## src/rtl/frame_byte_reader.sv

```systemverilog
// Read side of the packed edge-frame RAM: walks addresses 0..FRAME_BYTES-1 on a
// frame-ready pulse and streams each stored byte to the UART over valid/ready.
//
//   state | meaning
//   ------+-------------------------------------------------------------
//   IDLE  | waiting for start; address parked at 0
//   HDR   | sync header byte presented, waiting for tx_ready
//   READ  | re asserted for one cycle at the current address
//   LOAD  | RAM data arrives this cycle; captured into tx_data at the edge
//   SEND  | data byte presented, held stable until tx_ready
//   DONE  | one-cycle done pulse, busy already low, address back at 0
module frame_byte_reader #(
  parameter int         FRAME_BYTES = 5280,
  parameter int         ADDR_W      = $clog2(FRAME_BYTES),
  parameter bit         SEND_HEADER = 1'b1,
  parameter logic [7:0] HEADER_BYTE = 8'hA5
) (
  input  logic              clk,
  input  logic              reset,
  input  logic              start,
  output logic              re,
  output logic [ADDR_W-1:0] rAddr,
  input  logic [7:0]        rData,
  output logic [7:0]        tx_data,
  output logic              tx_valid,
  input  logic              tx_ready,
  output logic              busy,
  output logic              done
);

  typedef enum logic [2:0] {
    IDLE,
    HDR,
    READ,
    LOAD,
    SEND,
    DONE
  } state_t;

  localparam logic [ADDR_W-1:0] LAST_ADDR = ADDR_W'(FRAME_BYTES - 1);
  localparam logic [ADDR_W-1:0] ADDR_ONE  = ADDR_W'(1);

  state_t            state_q, state_d;
  logic [ADDR_W-1:0] addr_q, addr_d;
  logic              re_q, re_d;
  logic [7:0]        tx_data_q, tx_data_d;
  logic              tx_valid_q, tx_valid_d;
  logic              busy_q, busy_d;
  logic              done_q, done_d;

  logic              handshake;

  assign handshake = tx_valid_q && tx_ready;

  always_ff @(posedge clk) begin
    if (reset) begin
      state_q    <= IDLE;
      addr_q     <= '0;
      re_q       <= 1'b0;
      tx_data_q  <= 8'h00;
      tx_valid_q <= 1'b0;
      busy_q     <= 1'b0;
      done_q     <= 1'b0;
    end else begin
      state_q    <= state_d;
      addr_q     <= addr_d;
      re_q       <= re_d;
      tx_data_q  <= tx_data_d;
      tx_valid_q <= tx_valid_d;
      busy_q     <= busy_d;
      done_q     <= done_d;
    end
  end

  // Outputs are computed for the state being entered, so every output is a
  // flop and the header appears one edge after start.
  always_comb begin
    state_d    = state_q;
    addr_d     = addr_q;
    re_d       = 1'b0;
    tx_data_d  = tx_data_q;
    tx_valid_d = tx_valid_q;
    busy_d     = busy_q;
    done_d     = 1'b0;

    case (state_q)
      IDLE: begin
        if (start) begin
          busy_d = 1'b1;
          if (SEND_HEADER) begin
            state_d    = HDR;
            tx_data_d  = HEADER_BYTE;
            tx_valid_d = 1'b1;
          end else begin
            state_d = READ;
            re_d    = 1'b1;
          end
        end
      end

      HDR: begin
        if (handshake) begin
          tx_valid_d = 1'b0;
          state_d    = READ;
          re_d       = 1'b1;
        end
      end

      READ: begin
        state_d = LOAD;
      end

      LOAD: begin
        tx_data_d  = rData;
        tx_valid_d = 1'b1;
        state_d    = SEND;
      end

      SEND: begin
        if (handshake) begin
          tx_valid_d = 1'b0;
          if (addr_q == LAST_ADDR) begin
            state_d = DONE;
            done_d  = 1'b1;
            busy_d  = 1'b0;
            addr_d  = '0;
          end else begin
            addr_d  = addr_q + ADDR_ONE;
            state_d = READ;
            re_d    = 1'b1;
          end
        end
      end

      DONE: begin
        state_d = IDLE;
      end

      default: begin
        state_d    = IDLE;
        addr_d     = '0;
        tx_valid_d = 1'b0;
        busy_d     = 1'b0;
      end
    endcase
  end

  assign re       = re_q;
  assign rAddr    = addr_q;
  assign tx_data  = tx_data_q;
  assign tx_valid = tx_valid_q;
  assign busy     = busy_q;
  assign done     = done_q;

endmodule
```

## config.mk

```make
export PLATFORM = asap7
export DESIGN_NAME = frame_byte_reader
export DESIGN_NICKNAME = d
export VERILOG_FILES = /design/src/rtl/frame_byte_reader.sv
export SDC_FILE = /design/constraint.sdc
export NUM_CORES = 1
export LEC_CHECK = 0
export BUFFER_PORTS_ARGS = -buffer_cell BUFx2_ASAP7_75t_R
export CAP_MARGIN = 15
export CORE_ASPECT_RATIO = 2
export CORE_UTILIZATION = 40
export CORNER = TC
export CTS_CLUSTER_SIZE = 25
export DETAILED_ROUTE_END_ITERATION = 8
export MAX_ROUTING_LAYER = M5
export PLACE_DENSITY = 0.66
export SYNTH_ARGS = -nofsm -noshare
export SYNTH_HDL_FRONTEND = slang
export SYNTH_SLANG_ARGS = --single-unit
```

## constraint.sdc

```tcl
# times in ps, capacitances in fF
create_clock -name clk -period 300 [get_ports clk]
set_input_delay 30 -clock clk [delete_from_list [all_inputs] [get_ports clk]]
set_output_delay 30 -clock clk [all_outputs]
set_load 5 [all_outputs]
```

==> results.toml, run 1 <==
[sta]
slew_violations = 0
hold_slack_ps = 4.745
finalCritPeriodShare_pct = 89.42
worst_pin_slew_ps = 103.4
rsz0062_at_grt = "false"
finalSetupTns_ps = 0
max_clock_freq_ghz = 3.728
maxSlewHeadroom_pct = 67.68
layout_setup_ws_ps = 31.74
hold_viol = 0
post-route-min-period_ps = 268.3
setup_viol = 0
clock-skew-final_ps = 5.300

[placed_design]
dp_slack_ps = 35.13
numPortBuffers = 36
placed_area_sq_um = 25.19
dpl.hpwl_microns = 319.4
gp_congestion = 0.5569

[global_route]
grt_pass1_wl_microns = 669
overflow = 0
grt_use_total_pct = 7.532
grt_max_degree = 21
grt_pass1_vias = 1594

[pwr]
ir_drop_mv = 3.887
p_leak_uw = 0.02330
power.total_uw = 193.0
power_density_nw_per_um2 = 7560

[synth]
synthCells = 168
synth_seq_area_share_pct = 39.22
ys_warn_count = 1
synth_compound_area_share_pct = 24.30
synth_comb_area_leader = "compound AO/OA/AOI/OAI gates"
syn_nets = 180
yosysTopAreaCell = "DFFHQNx1"
synth_xor_xnor_area_share_pct = 1.541
synth.top_cell.area_share_pct = 39.22
synth_ff_type = "DFFHQNx1"
synth_most_common_cell = "INVx1"
async_flop_share_pct = 0
synth_common_cells = "INVx1 (39), DFFHQNx1 (28), AND2x2 (11), OAI21x1 (11), AND3x1 (8)"
ys_ff_latch = 28
avgSynthCellArea_sq_um = 0.1239
synth_area_leaders = "DFFHQNx1 (39%), INVx1 (8.2%), OAI21x1 (6.2%), AND2x2 (4.6%), AO221x1 (3.5%)"
synth_cell_types = 31
yosys.area_share.simple_pct = 20.59
synth-adder-area-share_pct = 0
syn_area_sq_um = 20.82

[worst_setup_path]
cp_slowest_cell = "OR4x1"
worstPathMaxFanout = 12
cp_top_family = "simple AND/OR/NAND/NOR gates"
crit_type = "flip-flop to flip-flop"
crit_arrival_ps = 309
crit_buf_inv = 0
critPathLaunchType = "flip-flop"
crit_required_ps = 341
cp_cell_sequence = "OR5x1 > OR4x1 > OAI21x1 > AND3x2"
endpoint_kind = "flip-flop"
reg2reg_slack_ps = 32
crit_path_max_incr_delay_ps = 77

[cells_and_area]
diodes = 0
syn_to_final_growth_pct = 22.62
fillCellCount = 296
fin_nets = 220
drive_above_1_share_pct = 39.13
fin_area_sq_um = 25.53

[clocking]
post-cts-setup-buffers = 0
insertion_delay_ps = 51
ctsHoldBuffers = 0
cts.sinks = 28
htreeDepth = 1
cts_made_buffers = 3
ctsRootBufferMaster = "BUFx2"
cts.path.max_buffers = 2
cts_resized = 0
clkTransAtPathRegs_ps = 46
cts_tree = "done"

[floorplanning]
fp.dieH_microns = 12.20
pin_count = 37
coreArea_sq_um = 50.17
fp.dieArea_sq_um = 86.65
initial_utilization_pct = 41.50
core.rowCount = 37
die_w_microns = 7.101

[route]
ant_nets = 0
drt-initial-drc-count = 28
wirelength_microns = 396
post_drt_wl_per_cell_microns = 1.409
vias = 1537
drc = 0
first_pass_iters = 4
viasPerCell = 5.470

[flow_run]
drv_cap = 0

[status]
status = "complete, no violations"

[worst_hold_path]
min_path_type = "input port to flip-flop"
[final cells by class]
cell class	count	area (sq um)	area share, %
Tap cell	74	2.158	8.452
Timing Repair Buffer	45	3.412	13.36
Clock buffer	4	0.3353	1.314
Inverter	40	1.793	7.025
Sequential cell	28	8.165	31.98
Multi-Input combinational cell	90	9.667	37.86
[kinds of logic (layout without fill, tap and decap cells)]
| group | after synthesis | count (layout) |
|---|---|---|
| AOI/OAI and AO/OA | 42 | 42 |
| xor gates and xnor gates | 2 | 2 |
| buffers and inverters | 50 | 89 |
| DFF | 28 | 28 |
| and+or+nand+nor | 46 | 46 |
[path summary, 6_finish.rpt]
path	start	endpoint	cells past startpoint
min	rData[5]	tx_data[5]	4
max reg2reg	rAddr[0]	rAddr[12]	4
min reg2reg	rAddr[12]	rAddr[12]	2
max	rAddr[0]	rAddr[12]	4
[cells in the final DEF (no fill, tap or decap), types with 2 or more instances in the layout]
cell,n
AO21x1,5
OAI22x1,2
OAI21x1,11
NAND2x1,4
OA21x2,3
INVx1,39
OR5x1,2
AO32x1,5
AND3x1,8
OR3x1,6
AND4x2,2
OA211x2,6
DFFHQNx1,28
AND2x2,11
OR2x2,2
NOR2x1,4
AND4x1,2
AOI21x1,3
AO221x1,5
BUFx2,39
BUFx3,9
XNOR2x2,2
OR4x1,2
[through the flow]
step,cells,utilization [%]
floorplan,168,-
global placement,277,50.22
detailed placement,277,50.22
CTS,281,50.89
global route,281,50.89
finish,281,50.89
[sequential cells by signal, indices dropped and copies added (netlist names)]
register	flops
done	1
rAddr	13
re	1
busy	1
tx_valid	1
state_q	3
tx_data	8
[power breakdown]
part | internal [uW] | total (uW) | switching (uW)
combinational | 12.2 | 29.3 | 17.0
clock | 16.5 | 48.8 | 32.3
sequential | 113 | 115 | 1.78
total | 142 | 193 | 51.1
[routing by layer]
| metal | part of all wire, % | global-route usage, % | routed length [microns] | vias up |
|---|---|---|---|---|
| M7 | 0 | - | 0 | - |
| M6 | 0 | - | 0 | 0 |
| M5 | 3.3 | 1.787 | 13 | 0 |
| M4 | 5.3 | 1.258 | 21 | 16 |
| M3 | 56 | 13.78 | 223 | 68 |
| M2 | 35 | 10.73 | 137 | 811 |
| M1 | - | - | - | 642 |
[worst min-delay path, stage by stage]
cell and delay [ps]:
BUFx2 15, INVx1 6, AO221x1 21, INVx1 7
Power figures use the tool's default switching activity.
==> run 2: changes to the inputs <==
--- a/config.mk
+++ b/config.mk
@@ -10,6 +10,7 @@
 export CORE_ASPECT_RATIO = 2
 export CORE_UTILIZATION = 40
 export CORNER = TC
+export CTS_BUF_LIST = BUFx4_ASAP7_75t_R BUFx8_ASAP7_75t_R
 export CTS_CLUSTER_SIZE = 25
 export DETAILED_ROUTE_END_ITERATION = 8
 export MAX_ROUTING_LAYER = M5
==> results.toml, run 2 (same netlist as run 1, synthesis figures left out) <==
[floorplanning]
die_w_microns = 7.101
coreArea_sq_um = 50.17
fp.dieH_microns = 12.20
core.rowCount = 37
pin_count = 37
fp.dieArea_sq_um = 86.65
initial_utilization_pct = 41.50

[clocking]
insertion_delay_ps = 55
cts_resized = 0
cts.path.max_buffers = 2
ctsHoldBuffers = 0
post-cts-setup-buffers = 0
cts.sinks = 28
cts_tree = "done"
clkTransAtPathRegs_ps = 29
ctsRootBufferMaster = "BUFx4"
htreeDepth = 1
cts_made_buffers = 3

[pwr]
power_density_nw_per_um2 = 8047
combPwrFrac_pct = 14.2
internal-power_uw = 155.1
p_leak_uw = 0.02355
swShare_pct = 24.90
ir_drop_mv = 2.922
seqPwrFrac_pct = 55.8
switchingPower_uw = 51.45
pwr-share-clk_pct = 30.0
power.total_uw = 206.6

[placed_design]
numPortBuffers = 36
dpl.hpwl_microns = 319.4
placed_area_sq_um = 25.19
gp_congestion = 0.5569

[route]
first_pass_iters = 4
m4_wirelength_microns = 22
vias = 1556
ant_nets = 0
wl_m3_microns = 219
drt-initial-drc-count = 45
wl_m2_microns = 144
drc = 0
wirelength_microns = 399
post_drt_wl_per_cell_microns = 1.420
viasPerCell = 5.537

[worst_setup_path]
worstPathMaxFanout = 12
crit_required_ps = 355
crit_type = "flip-flop to flip-flop"
critPathLaunchType = "flip-flop"
endpoint_kind = "flip-flop"
crit-reg2reg-launch = "rAddr[0]"
r2r_cells = 4
crit_arrival_ps = 322
crit_start = "rAddr[0]"

[worst_hold_path]
whs_path_depth = 4
min_path_type = "input port to flip-flop"
min_from = "rData[5]"

[sta]
rsz0062_at_grt = "false"
worst_pin_slew_ps = 103.1
clock-skew-final_ps = 3.584
setup_viol = 0
slew_violations = 0
hold_viol = 0
post-route-min-period_ps = 267.7
finalCritPeriodShare_pct = 89.23
finalSetupTns_ps = 0
maxSlewHeadroom_pct = 67.78
max_clock_freq_ghz = 3.736

[cells_and_area]
fin_area_sq_um = 25.68
layout_common_cells = "INVx1 (39), BUFx2 (36), DFFHQNx1 (28)"
post-route-util_pct = 51.18
drive_above_1_share_pct = 39.13
final_common_cell = "INVx1"
diodes = 0
fin_nets = 220
syn_to_final_growth_pct = 23.32
largest_reg_flops = 13

[flow_run]
drv_cap = 0

[status]
status = "complete, no violations"

[global_route]
overflow = 0
grt_pass1_wl_microns = 673
grt_pass1_vias = 1594
grt_max_degree = 21
grt_use_total_pct = 7.586
==> run 2: final cells by class <==
type / instances / area, sq um
repair buffers: 45 / 3.412
flip-flops and latches: 28 / 8.165
clock buffers: 4 / 0.4811
fillers: 299 / 24.49
multi-input cells: 90 / 9.667
inverters: 40 / 1.793
well taps: 74 / 2.158
==> run 2: metal layers <==
layer | track usage, % | part of all wire, %
M3 | 13.50 | 55
M2 | 11.17 | 36
M5 | 1.787 | 3.3
M4 | 1.403 | 5.5
M6 | - | 0
M7 | - | 0
==> run 2: path summary, 6_finish.rpt <==
kind / to / slack [ps]
max: rAddr[8] / 32
min: tx_data[5] / 6
max reg2reg: rAddr[8] / 32
min reg2reg: rAddr[12] / 70
==> run 2: critical path: stages, from the launching register on <==
cell,delay (ps)
DFFHQNx1,68
OR5x1,49
OR4x1,77
BUFx3,41
OA211x2,32
==> run 2: per-stage QoR <==
stage / hold WS (ps) / cells / worst slack [ps]
2_1_floorplan: 51.35 / 168 / 40.32
3_3_place_gp: 69.39 / 277 / 36.84
3_5_place_dp: 69.86 / 277 / 35.13
4_1_cts: 6.684 / 281 / 32.82
5_1_grt: 6.439 / 281 / 25.84
6_report: 5.682 / 281 / 32.30
==> run 2: power by group through the flow <==
stage | combinational [uW] | clock [uW] | sequential, uW
final | 29.3 | 62.1 | 115
after global placement | 29.3 | 0 | 120
after global routing | 30.8 | 66.3 | 115
after detailed placement | 29.5 | 0 | 120
after CTS | 29.5 | 62.7 | 115
after floorplan | 23.7 | 0 | 120
